## src/rtl/dram_arbiter.sv

```systemverilog
// Round-robin arbiter sharing one data-RAM port among NUM_CORES cores.
// One transaction in flight: IDLE -> ISSUE -> (WAIT x RD_LAT) -> ACK -> IDLE.
module dram_arbiter #(
    parameter int unsigned NUM_CORES = 4,
    parameter int unsigned AW        = 16,
    parameter int unsigned DW        = 16,
    parameter int unsigned RD_LAT    = 1,
    localparam int unsigned GW       = (NUM_CORES > 1) ? $clog2(NUM_CORES) : 1,
    localparam int unsigned CW       = $clog2(RD_LAT + 1)
) (
    input  logic                    clk_i,
    input  logic                    rst_i,
    input  logic [NUM_CORES-1:0]    req_i,
    input  logic [NUM_CORES-1:0]    wren_i,
    input  logic [NUM_CORES*AW-1:0] addr_i,
    input  logic [NUM_CORES*DW-1:0] wdata_i,
    output logic [NUM_CORES-1:0]    ack_o,
    output logic [DW-1:0]           rdata_o,
    output logic [AW-1:0]           mem_addr_o,
    output logic [DW-1:0]           mem_wdata_o,
    output logic                    mem_wren_o,
    input  logic [DW-1:0]           mem_rdata_i,
    output logic [GW-1:0]           grant_id_o,
    output logic                    busy_o
);

    typedef enum logic [1:0] {StIdle, StIssue, StWait, StAck} state_e;

    state_e          state_q, state_d;
    logic [GW-1:0]   grant_q;
    logic [GW-1:0]   last_q;
    logic [AW-1:0]   mem_addr_q;
    logic [DW-1:0]   mem_wdata_q;
    logic            wren_q;
    logic [CW-1:0]   cnt_q;
    logic [DW-1:0]   rdata_q;
    logic [GW-1:0]   pick;
    logic            found;
    int unsigned     idx;

    // Round-robin pick: first set req bit searching upward from last_q+1 with wrap.
    always_comb begin
        pick  = last_q;
        found = 1'b0;
        idx   = 0;
        for (int unsigned i = 1; i <= NUM_CORES; i++) begin
            idx = (int'(last_q) + i) % NUM_CORES;
            if (!found && req_i[idx]) begin
                found = 1'b1;
                pick  = GW'(idx);
            end
        end
    end

    // State register; reset aborts any transaction immediately.
    always_ff @(posedge clk_i or posedge rst_i) begin
        if (rst_i) begin
            state_q <= StIdle;
        end else begin
            state_q <= state_d;
        end
    end

    // Next-state logic.
    always_comb begin
        state_d = state_q;
        unique case (state_q)
            StIdle:  if (|req_i) state_d = StIssue;
            StIssue: state_d = wren_q ? StAck : StWait;
            StWait:  if (cnt_q == CW'(1)) state_d = StAck;
            StAck:   state_d = StIdle;
            default: state_d = StIdle;
        endcase
    end

    // Datapath: latch the winner in IDLE, count read latency, capture read data.
    always_ff @(posedge clk_i or posedge rst_i) begin
        if (rst_i) begin
            grant_q     <= '0;
            last_q      <= GW'(NUM_CORES - 1);
            mem_addr_q  <= '0;
            mem_wdata_q <= '0;
            wren_q      <= 1'b0;
            cnt_q       <= '0;
            rdata_q     <= '0;
        end else begin
            unique case (state_q)
                StIdle: begin
                    if (|req_i) begin
                        grant_q     <= pick;
                        mem_addr_q  <= addr_i[int'(pick)*AW +: AW];
                        mem_wdata_q <= wdata_i[int'(pick)*DW +: DW];
                        wren_q      <= wren_i[pick];
                    end
                end
                StIssue: cnt_q <= CW'(RD_LAT);
                StWait: begin
                    cnt_q <= cnt_q - CW'(1);
                    if (cnt_q == CW'(1)) rdata_q <= mem_rdata_i;
                end
                StAck:   last_q <= grant_q;
                default: ;
            endcase
        end
    end

    // Outputs decoded from state so that reset clears ack and mem_wren at once.
    always_comb begin
        ack_o      = '0;
        mem_wren_o = 1'b0;
        busy_o     = (state_q != StIdle);
        if (state_q == StIssue) mem_wren_o = wren_q;
        if (state_q == StAck) ack_o[grant_q] = 1'b1;
    end

    assign rdata_o     = rdata_q;
    assign mem_addr_o  = mem_addr_q;
    assign mem_wdata_o = mem_wdata_q;
    assign grant_id_o  = grant_q;

endmodule

```

## config.mk

```make
export PLATFORM = ihp-sg13g2
export DESIGN_NAME = dram_arbiter
export DESIGN_NICKNAME = d
export VERILOG_FILES = /design/src/rtl/dram_arbiter.sv
export SDC_FILE = /design/constraint.sdc
export NUM_CORES = 1
export LEC_CHECK = 0
export ABC_AREA = 1
export BUFFER_PORTS_ARGS = -buffer_cell sg13g2_buf_1
export CAP_MARGIN = 10
export CORE_MARGIN = 20
export CORE_UTILIZATION = 50
export CTS_BUF_LIST = sg13g2_buf_8
export DETAILED_ROUTE_END_ITERATION = 6
export PLACE_DENSITY_LB_ADDON = 0.25
export SYNTH_ARGS = -nofsm -noshare
export SYNTH_HDL_FRONTEND = slang
export SYNTH_SLANG_ARGS = --single-unit
```

## constraint.sdc

```tcl
create_clock -name clk_i -period 1.8 [get_ports clk_i]
set_input_delay 0.27 -clock clk_i [delete_from_list [all_inputs] [get_ports clk_i]]
set_output_delay 0.27 -clock clk_i [all_outputs]
set_load 0.05 [all_outputs]
```

== After elaboration in Yosys (flattened, before gate mapping) ==
Cells that the tools add are included.

* Flip-flop bits (word level): 56
* Output and inout bits: 56

* Add/subtract/negate cells: 5
* Magnitude comparators: 7
* Eq/ne operators: 5
* Shift operators: 2
* Multiplexer cells: 26
* Reductions and logical operators: 14

{| class="wikitable"
|+ Operator list
! operator !! count
|-
| $shiftx 64x7->16 || 2
|-
| $lt 2x3->1 const B || 6
|-
| $mux 2 || 6
|-
| $mux 1 || 11
|-
| $bmux 1 s2 || 5
|-
| $pmux 2 s4 || 1
|-
| $reduce_and 2->1 || 3
|-
| $add 2x1->2 const B || 2
|-
| $add 2x2->2 const B || 2
|-
| $eq 2x2->1 const B || 2
|-
| $logic_and 1x1->1 || 4
|-
| $mux 4 || 1
|-
| $ne 2x2->1 const B || 2
|-
| $reduce_bool 2->1 || 2
|-
| $reduce_or 4->1 || 1
|-
| $logic_not 1->1 || 3
|-
| $demux 1 s2 || 1
|-
| $eq 2x1->1 const B || 1
|-
| $ge 2x1->1 const B || 1
|-
| $logic_not 2->1 || 1
|-
| $pmux 1 s2 || 1
|-
| $sub 1x1->1 const B || 1
|}

== Logic depth before layout (Yosys ltp) ==
Gate-level depths: netlist (run 1).

* Depth after elaboration: 15
* Mapped depth: 16
* Depth with buffers taken out: 14

== Least setup slack after synthesis (run 1) ==
Ideal clock, no wire load.

* Kind: flip-flop to flip-flop
* Start: register last_q[0]
* End: register mem_addr_q[0], in the netlist mem_addr_o[0]
* Arrival time: 1.134 ns
* Slack: 0.548 ns
* Stages on the path, launching flop included: 16
* Cell sequence: dfrbpq_1 -> buf_8 -> xnor2_1 -> nand2_2 -> nand2_2 -> nor2_2 -> inv_1 -> nand2_1 -> nand2_1 -> nor2b_2 -> buf_8 -> buf_4 -> nand3_1 -> nand2_1 -> nand2_1 -> nand2_1

* Cells in the longest elaborated chain, start to end: 14
* Elaborated cells between the ends (all ways): 26
* Those cells by class: add/sub (4); shift (1); mux (15); reduce/logical (6)

{| class="wikitable"
|+ RTL lines
! item !! line !! RTL
|-
| start: declaration || 31 || <nowiki>logic [GW-1:0] last_q;</nowiki>
|-
| start signal: assignment || 80 || <nowiki>last_q <= GW'(NUM_CORES - 1);</nowiki>
|-
| start signal: assignment || 101 || <nowiki>StAck: last_q <= grant_q;</nowiki>
|-
| $add 2x1->2 || 47 || <nowiki>idx = (int'(last_q) + i) % NUM_CORES;</nowiki>
|-
| $bmux 1 s2 || 48 || <nowiki>if (!found && req_i[idx]) begin</nowiki>
|-
| $mux 1 (not written as such) || 48 ||
|-
| $mux 1 || 48 ||
|-
| $logic_not 1->1 || 48 ||
|-
| $logic_and 1x1->1 || 48 ||
|-
| $mux 1 || 48 ||
|-
| $logic_not 1->1 || 48 ||
|-
| $logic_and 1x1->1 || 48 ||
|-
| $mux 1 || 48 ||
|-
| $logic_not 1->1 || 48 ||
|-
| $logic_and 1x1->1 || 48 ||
|-
| $mux 2 (*) || 48 ||
|-
| $shiftx 64x7->16 (*) || 91 || <nowiki>mem_addr_q <= addr_i[int'(pick)*AW +: AW];</nowiki>
|-
| end signal: assignment || 91 ||
|-
| end: declaration || 32 || <nowiki>logic [AW-1:0] mem_addr_q;</nowiki>
|}

Every way passes the cells marked *; elsewhere a longest branch is shown, timed or not. The select of a mux whose other input is x is not followed.
A chain may end at the register's enable or synchronous reset.

== Worst setup path after layout (run 1) ==
* Start: register last_q[0]
* End: register mem_wdata_q[5], in the netlist mem_wdata_o[5]

* Cells in the longest elaborated chain, start to end: 14
* Elaborated cells between the ends (all ways): 26
* Those cells by class: add/sub (4); shift (1); mux (15); reduce/logical (6)

{| class="wikitable"
|+ RTL lines
! item !! line !! RTL
|-
| $add 2x1->2 || 47 ||
|-
| $bmux 1 s2 || 48 ||
|-
| $mux 1 (not written as such) || 48 ||
|-
| $mux 1 || 48 ||
|-
| $logic_not 1->1 || 48 ||
|-
| $logic_and 1x1->1 || 48 ||
|-
| $mux 1 || 48 ||
|-
| $logic_not 1->1 || 48 ||
|-
| $logic_and 1x1->1 || 48 ||
|-
| $mux 1 || 48 ||
|-
| $logic_not 1->1 || 48 ||
|-
| $logic_and 1x1->1 || 48 ||
|-
| $mux 2 (*) || 48 ||
|-
| $shiftx 64x7->16 (*) || 92 || <nowiki>mem_wdata_q <= wdata_i[int'(pick)*DW +: DW];</nowiki>
|-
| end signal: assignment || 92 ||
|-
| end: declaration || 33 || <nowiki>logic [DW-1:0] mem_wdata_q;</nowiki>
|}

Marked as above.

==> results of run 1 <==
==> stage by stage <==
stage / hold slack (ns) / setup WS (ns) / instances / instance area (µm²)
floorplan: 0.270 / 0.341 / 623 / 7410
global route: 0.267 / 0.0149 / 875 / 9350
finish: 0.283 / 0.149 / 875 / 9350
global placement: 0.278 / 0.173 / 866 / 9130
detailed placement: 0.281 / 0.129 / 866 / 9130
CTS: 0.269 / 0.101 / 875 / 9350
==> metal layers <==
metal	track usage, %	vias up	wire length [µm]
Metal1	-	2455	-
Metal5	0	-	0
Metal3	15.3	100	8390
Metal2	27.6	1984	11000
Metal4	0.210	0	579
==> area by class of cell <==
type / instances / area (µm²) / area share, %
clock buffer: 9 / 212 / 2.27
inverter: 116 / 637 / 6.81
multi-input combinational: 411 / 3560 / 38.1
sequential: 56 / 2750 / 29.4
timing repair buffer: 283 / 2200 / 23.5
==> worst paths after layout <==
check	from	to	slack [ns]	cells past startpoint
max	last_q[0]$_DFFE_PP1P_	mem_wdata_o[5]$_DFFE_PP0P_	0.15	14
max in group asynchronous	rst_i	mem_addr_o[3]$_DFFE_PP0P_	0.93	4
max reg2reg	last_q[0]$_DFFE_PP1P_	mem_wdata_o[5]$_DFFE_PP0P_	0.15	14
min reg2reg	mem_addr_o[8]$_DFFE_PP0P_	mem_addr_o[8]$_DFFE_PP0P_	0.29	2
min in group asynchronous	rst_i	mem_wdata_o[15]$_DFFE_PP0P_	0.39	2
min	mem_rdata_i[7]	rdata_o[7]$_DFFE_PP0P_	0.28	2
==> cell families after synthesis <==
family	after synthesis	share of synthesized area, %
xor gates and xnor gates	2	0.392
and+or+nand+nor	383	42.5
AOI/OAI and AO/OA	10	1.22
buffers and inverters	156	15.0
DFF	56	37.0
muxes	16	3.92
==> timing repair <==
| action | CTS | global route |
|---|---|---|
| setup endpoints to repair | 0 | 19 |
| setup buffers | 0 | 0 |
| gates resized for setup | 0 | 1 |
==> sequential cells by signal, summed over array words and instances (netlist names) <==
register	flops
rdata_o	16
wren_q	1
state_q	2
cnt_q	1
grant_id_o	2
mem_addr_o	16
mem_wdata_o	16
last_q	2
==> layout by cell type (no fill, tap or decap) <==
cell / instances
nor2b_1: 1
inv_1: 115
nor2_2: 2
nand4_1: 1
inv_4: 1
nand2_2: 8
dfrbpq_2: 1
xor2_1: 1
buf_8: 16
buf_4: 2
xnor2_1: 1
nand2_1: 188
dfrbpq_1: 55
buf_1: 267
nand3_1: 136
a21oi_1: 5
nor3_1: 4
nor2b_2: 1
nor4_1: 1
and2_1: 1
nand2b_1: 34
buf_2: 7
o21ai_1: 5
mux2_1: 16
nor2_1: 6
==> flow_summary.json, run 1 <==
{
  "gr-total-overflow": 0,
  "slew_violations": 0,
  "yosys.area.top_type": "dfrbpq_1",
  "holdBufCountCts": 0,
  "cp.arrival_ns": 1.71,
  "cp_cell_sequence": "buf_1 > nand2_1 > nand3_1 > nand2_1 > nor2_2 > inv_1 > nand2_1 > nand2_1 > nor2b_2 > buf_1 > nand3_1 > nand2_1 > nand2_1 > nand2_1",
  "cts.sinks": 56,
  "nNetsFinal": 1031,
  "grt_start_max_net_pins": 9,
  "synth_ff_type": "dfrbpq_1",
  "max_slew.worst_pin.slew_ns": 0.301,
  "area_growth_pct": 26.2,
  "first_pass_iters": 4,
  "die_area_um2": 26200,
  "clock_skew_ns": 0.00392,
  "clockBufferDepth": 2,
  "num_io_pins": 210,
  "synth.cell_area_um2": 7410,
  "gp_congestion": 0.606,
  "cts_root_buf": "buf_8",
  "cpMostUsedCell": "nand2_1",
  "synth_warnings": 1,
  "drive_gt1_share_pct": 4.34,
  "finalSetupTns_ns": 0,
  "fin_util_pct": 65.7,
  "antenna_found_initial": 0,
  "drt_iter0_markers": 228,
  "crit_path_start_kind": "register",
  "critPathKind": "register to register",
  "status": "finished, final reports clean",
  "clk_pin_slew_ns": 0.03,
  "synth-seq-cells": 56,
  "hold_path.class": "primary input to register",
  "ys_top_cells_by_count": "nand2_1, nand3_1, inv_1",
  "clkLatencyLatePin_ns": 0.17,
  "path_max_fanout": 8,
  "grt_usage_pct": 10.4,
  "drc": 0,
  "seq_area_frac_synth_pct": 37.0,
  "ant_nets": 0,
  "start_util_pct": 52.1,
  "fillers": 818,
  "grt_pass1_vias": 4664,
  "yosysMostFrequentCell": "nand2_1",
  "critPathSlowestCell": "dfrbpq_2",
  "cts_tree": "done",
  "yosys.cell_types.count": 24,
  "die_y_um": 162,
  "vias": 4539,
  "vias_per_cell": 5.19,
  "syn_area_per_cell_um2": 11.9,
  "critPathCaptureType": "register",
  "finalCriticalPeriod_ns": 1.65,
  "cp.required_ns": 1.86,
  "hold_viol": 0,
  "post_drt_wl_per_cell_um": 22.8,
  "drv_fanout": 0,
  "num_antenna_cells": 0,
  "fp.coreArea_um2": 14200,
  "crit_family": "simple AND/OR/NAND/NOR gates",
  "std_cell_rows": 31,
  "finalWirelength_mm": 19.9,
  "htree_levels": 3,
  "synth_area_leaders": "dfrbpq_1, nand2_1, nand3_1, inv_1, nand2b_1",
  "grt_pass1_wl_mm": 31.2,
  "rsz0062_at_grt": "no",
  "clock.fmax_mhz": 606,
  "fp.dieW_um": 162,
  "setup_viol_count_final": 0,
  "relSlewSlack_pct": 88.0,
  "synthDominantCellAreaShare_pct": 37.0,
  "io_buffers": 209,
  "cp_num_buf_inv": 3,
  "taps": 0,
  "maxCapViolations": 0,
  "cpPeakStageDelay_ns": 0.25,
  "dp_hpwl_mm": 17.1,
  "netlist_instances": 623,
  "finalCritPeriodShare_pct": 91.7,
  "syn-num-nets": 777,
  "cts_buffers": 9
}
Power of run 1 is not shown: default switching activity piles up to over one toggle a cycle in this logic, so the estimate is an artifact.
==> run 2: changes to the inputs <==
--- a/config.mk
+++ b/config.mk
@@ -9,7 +9,7 @@
 export BUFFER_PORTS_ARGS = -buffer_cell sg13g2_buf_1
 export CAP_MARGIN = 10
 export CORE_MARGIN = 20
-export CORE_UTILIZATION = 50
+export CORE_UTILIZATION = 43
 export CTS_BUF_LIST = sg13g2_buf_8
 export DETAILED_ROUTE_END_ITERATION = 6
 export PLACE_DENSITY_LB_ADDON = 0.25
==> flow_summary.json, run 2 (synthesis gave the netlist of run 1 again) <==
{
  "drv_fanout": 0,
  "first_pass_iters": 4,
  "cp.arrival_ns": 1.70,
  "fin_util_pct": 55.1,
  "cts.sinks": 56,
  "finalWirelength_mm": 19.9,
  "htree_levels": 3,
  "holdPathStages": 2,
  "finalCritPeriodShare_pct": 91.0,
  "cts_buffers": 9,
  "cp.required_ns": 1.86,
  "critPathSlowestCell": "dfrbpq_2",
  "wl_metal2_mm": 11.2,
  "hold_viol": 0,
  "post_drt_wl_per_cell_um": 22.8,
  "gr-total-overflow": 0,
  "layout_common_cells": "buf_1, nand2_1, nand3_1",
  "num_antenna_cells": 0,
  "path_max_fanout": 8,
  "critPathKind": "register to register",
  "grt_pass1_wl_mm": 30.0,
  "crit_family": "simple AND/OR/NAND/NOR gates",
  "die_y_um": 171,
  "std_cell_rows": 34,
  "grt_start_max_net_pins": 9,
  "cp_cell_sequence": "buf_1 > xor2_1 > nand2_1 > nand2_2 > inv_1 > o21ai_1 > nand2_2 > nand2_2 > buf_8 > buf_1 > nand2_1 > nand3_1 > nand2_1 > nand2_1 > nand2_1",
  "num_io_pins": 210,
  "io_buffers": 209,
  "clock.fmax_mhz": 611,
  "die_area_um2": 29300,
  "vias_per_cell": 5.18,
  "vias": 4521,
  "cpPeakStageDelay_ns": 0.24,
  "clock_skew_ns": 0.00348,
  "cp.depth": 15,
  "max_slew.worst_pin.slew_ns": 0.250,
  "nNetsFinal": 1028,
  "holdBufCountCts": 0,
  "rsz0062_at_grt": "no",
  "finalCriticalPeriod_ns": 1.64,
  "area_growth_pct": 25.2,
  "drive_gt1_share_pct": 4.47,
  "wl_metal4_um": 379,
  "cpMostUsedCell": "nand2_1",
  "antenna_found_initial": 0,
  "crit_path_start_kind": "register",
  "fp.dieW_um": 171,
  "grt_usage_pct": 8.99,
  "critPathCaptureType": "register",
  "ant_nets": 0,
  "dp_hpwl_mm": 17.1,
  "clkLatencyLatePin_ns": 0.17,
  "holdWs_ns": 0.283,
  "clk_pin_slew_ns": 0.03,
  "maxCapViolations": 0,
  "wl_metal3_mm": 8.36,
  "worstRegToRegCells": 15,
  "setup_viol_count_final": 0,
  "relSlewSlack_pct": 90.0,
  "finalSetupTns_ns": 0,
  "hold_path.class": "primary input to register",
  "clockBufferDepth": 2,
  "grt_pass1_vias": 4652,
  "slew_violations": 0,
  "fillers": 1054,
  "cp_num_buf_inv": 4,
  "cts_root_buf": "buf_8",
  "drt_iter0_markers": 126,
  "status": "finished, final reports clean",
  "drc": 0,
  "taps": 0,
  "gp_congestion": 0.601,
  "cts_tree": "done",
  "fp.coreArea_um2": 16800,
  "final_common_cell": "buf_1",
  "start_util_pct": 44.0
}
-- run 2: cell types whose count changed in the layout (fill, tap and decap cells not counted) --
cell   previous run  this run
buf_1           267       263
buf_4             2         1
buf_2             7        12
buf_8            16        13
-- run 2: final cells by class --
type | count | area, µm² | area share, %
Clock buffer | 9 | 212 | 2.29
Timing Repair Buffer | 280 | 2130 | 22.9
Multi-Input combinational cell | 411 | 3560 | 38.3
Sequential cell | 56 | 2750 | 29.6
Inverter | 116 | 637 | 6.86
-- run 2: routing by layer --
layer	GRT usage, %	vias up	part of all wire, %
Metal5	0	-	0.030
Metal4	0.0787	4	1.9
Metal3	13.3	81	42
Metal2	23.9	1989	56
Metal1	-	2447	-
-- run 2: timing repair --
action	CTS	global route
gates resized for setup	0	6
hold endpoints to repair	0	0
setup buffers	0	0
setup endpoints to repair	0	31
-- run 2: path summary, 6_finish.rpt --
path                                           start                    endpoint  slack (ns)
min reg2reg                mem_addr_o[5]$_DFFE_PP0P_   mem_addr_o[5]$_DFFE_PP0P_        0.29
max in group asynchronous                      rst_i     rdata_o[13]$_DFFE_PP0P_        0.87
min                                  mem_rdata_i[12]     rdata_o[12]$_DFFE_PP0P_        0.28
max                            last_q[0]$_DFFE_PP1P_  mem_addr_o[13]$_DFFE_PP0P_        0.16
max reg2reg                    last_q[0]$_DFFE_PP1P_  mem_addr_o[13]$_DFFE_PP0P_        0.16
min in group asynchronous                      rst_i  mem_wdata_o[3]$_DFFE_PP0P_        0.49
-- run 2: stage by stage --
stage          instances  instance area, µm²  setup WS, ns
2_1_floorplan        623                7410         0.341
5_1_grt              872                9280       0.00337
3_5_place_dp         863                9060        0.0545
3_3_place_gp         863                9060         0.210
6_report             872                9280         0.162
4_1_cts              872                9270        0.0460
Power of run 2 is left out for the same reason.
==> run 3: changes to the inputs <==
--- a/config.mk
+++ b/config.mk
@@ -8,8 +8,10 @@
 export ABC_AREA = 1
 export BUFFER_PORTS_ARGS = -buffer_cell sg13g2_buf_1
 export CAP_MARGIN = 10
+export CELL_PAD_IN_SITES_DETAIL_PLACEMENT = 0
+export CELL_PAD_IN_SITES_GLOBAL_PLACEMENT = 1
 export CORE_MARGIN = 20
-export CORE_UTILIZATION = 43
+export CORE_UTILIZATION = 36
 export CTS_BUF_LIST = sg13g2_buf_8
 export DETAILED_ROUTE_END_ITERATION = 6
 export PLACE_DENSITY_LB_ADDON = 0.25
==> flow_summary.json, run 3 (synthesis gave the netlist of run 1 again) <==
{
  "r2r_end": "mem_addr_o[4]$_DFFE_PP0P_",
  "cts_root_buf": "buf_8",
  "die_area_um2": 33700,
  "rsz0062_at_grt": "no",
  "dp_hpwl_mm": 18.1,
  "first_pass_iters": 4,
  "fp.dieW_um": 183,
  "crit_path_start_kind": "register",
  "setup_ws_ns": 0.175,
  "finalSetupTns_ns": 0,
  "area_growth_pct": 26.0,
  "drive_gt1_share_pct": 4.68,
  "worstRegToRegCells": 13,
  "vias": 4409,
  "nNetsFinal": 1033,
  "gr-total-overflow": 0,
  "clock.fmax_mhz": 616,
  "r2r_slack_ns": 0.18,
  "holdCritStartpoint": "mem_rdata_i[2]",
  "clockBufferDepth": 2,
  "relSlewSlack_pct": 90.1,
  "cts.sinks": 56,
  "setup_viol_count_final": 0,
  "crit_family": "simple AND/OR/NAND/NOR gates",
  "max_slew.worst_pin.slew_ns": 0.249,
  "fillers": 1338,
  "critPathSlowestCell": "dfrbpq_2",
  "cp_num_buf_inv": 3,
  "cpMostUsedCell": "nand2_1",
  "finalWirelength_mm": 20.9,
  "r2r-start": "last_q[0]$_DFFE_PP1P_",
  "status": "finished, final reports clean",
  "critPathCaptureType": "register",
  "grt_pass1_vias": 4688,
  "num_io_pins": 210,
  "holdPathStages": 2,
  "io_buffers": 209,
  "slew_violations": 0,
  "grt_start_max_net_pins": 9,
  "dpl_cell_area_um2": 9090,
  "layout_common_cells": "buf_1, nand2_1, nand3_1",
  "final_common_cell": "buf_1",
  "hold_path.class": "primary input to register",
  "num_antenna_cells": 0,
  "htree_levels": 3,
  "min_to": "rdata_o[2]$_DFFE_PP0P_",
  "grt_usage_pct": 8.28,
  "pre_cts_slack_ns": 0.0983,
  "maxCapViolations": 0,
  "drc": 0,
  "cts_tree": "done",
  "clock_skew_ns": 0.00243,
  "drt_iter0_markers": 161,
  "grt_pass1_wl_mm": 31.8,
  "taps": 0,
  "antenna_found_initial": 0,
  "drv_fanout": 0,
  "vias_per_cell": 5.03,
  "cts_buffers": 9,
  "cp_cell_sequence": "buf_1 > nand2_1 > nand3_1 > nand2_1 > nor2_2 > nand2_1 > nand3_1 > buf_2 > buf_1 > nand3_1 > nand2_1 > nand2_1 > nand2_1",
  "start_util_pct": 37.0,
  "gp_congestion": 0.581,
  "critPathLaunch": "last_q[0]$_DFFE_PP1P_",
  "post_drt_wl_per_cell_um": 23.9,
  "clkLatencyLatePin_ns": 0.17,
  "path_max_fanout": 8,
  "finalCriticalPeriod_ns": 1.62,
  "clk_pin_slew_ns": 0.03,
  "cp.required_ns": 1.86,
  "die_y_um": 183,
  "finalCritPeriodShare_pct": 90.3,
  "hold_viol": 0,
  "fin_area_um2": 9340,
  "cp.arrival_ns": 1.68,
  "std_cell_rows": 37,
  "ant_nets": 0,
  "fp.coreArea_um2": 20000,
  "critPathKind": "register to register",
  "cpPeakStageDelay_ns": 0.25
}
-- run 3: cell count changes in the layout (fill, tap and decap cells not counted) --
cell,before,now
buf_4,1,2
buf_1,263,266
buf_8,13,14
-- run 3: layout make-up --
cell class                 count  area (µm²)  area share [%]
multi-input combinational    411        3560            38.1
sequential                    56        2750            29.4
timing repair buffer         285        2190            23.4
inverter                     116         637            6.82
clock buffer                   9         212            2.27
-- run 3: per-layer routing --
layer | vias to the layer above | track usage, % | routed length (µm) | share of wire [%]
Metal2 | 1901 | 21.9 | 11900 | 57
Metal4 | 0 | 0 | 235 | 1.1
Metal3 | 51 | 12.3 | 8850 | 42
Metal5 | - | 0 | 0 | 0
Metal1 | 2457 | - | - | -
-- run 3: how the worst max path moves through the flow --
stage | endpoint | slack, ns | cells past startpoint
after global routing | mem_wdata_o[4]$_DFFE_PP0P_ | 0.05 | 13
after global placement | mem_addr_o[15]$_DFFE_PP0P_ | 0.17 | 15
after CTS | mem_wdata_o[3]$_DFFE_PP0P_ | 0.09 | 15
after floorplan | cnt_q$_DFFE_PP0P_ | 0.34 | 1
after detailed placement | mem_addr_o[15]$_DFFE_PP0P_ | 0.1 | 14
final | mem_addr_o[4]$_DFFE_PP0P_ | 0.18 | 13
-- run 3: metrics by stage --
| step | hold WS [ns] | util [%] | std cells |
|---|---|---|---|
| global route | 0.270 | 46.7 | 877 |
| floorplan | 0.270 | - | 623 |
| CTS | 0.269 | 46.5 | 873 |
| detailed placement | 0.281 | 45.4 | 864 |
| global placement | 0.279 | 45.4 | 864 |
| finish | 0.282 | 46.7 | 877 |
-- run 3: worst register-to-register path, stage by stage, from the launching register on --
cell	delay [ns]
dfrbpq_2	0.25
buf_1	0.15
nand2_1	0.07
nand3_1	0.05
nand2_1	0.11
nor2_2	0.08
nand2_1	0.07
nand3_1	0.08
buf_2	0.15
buf_1	0.21
nand3_1	0.13
nand2_1	0.05
nand2_1	0.07
nand2_1	0.04
-- run 3: repair_timing --
action                                  4_1_cts  5_1_grt
gates resized for setup                       0        2
endpoints found under the setup margin        0       23
setup buffers                                 0        4
hold buffers                                  0        0
Power of run 3 is left out for the same reason.
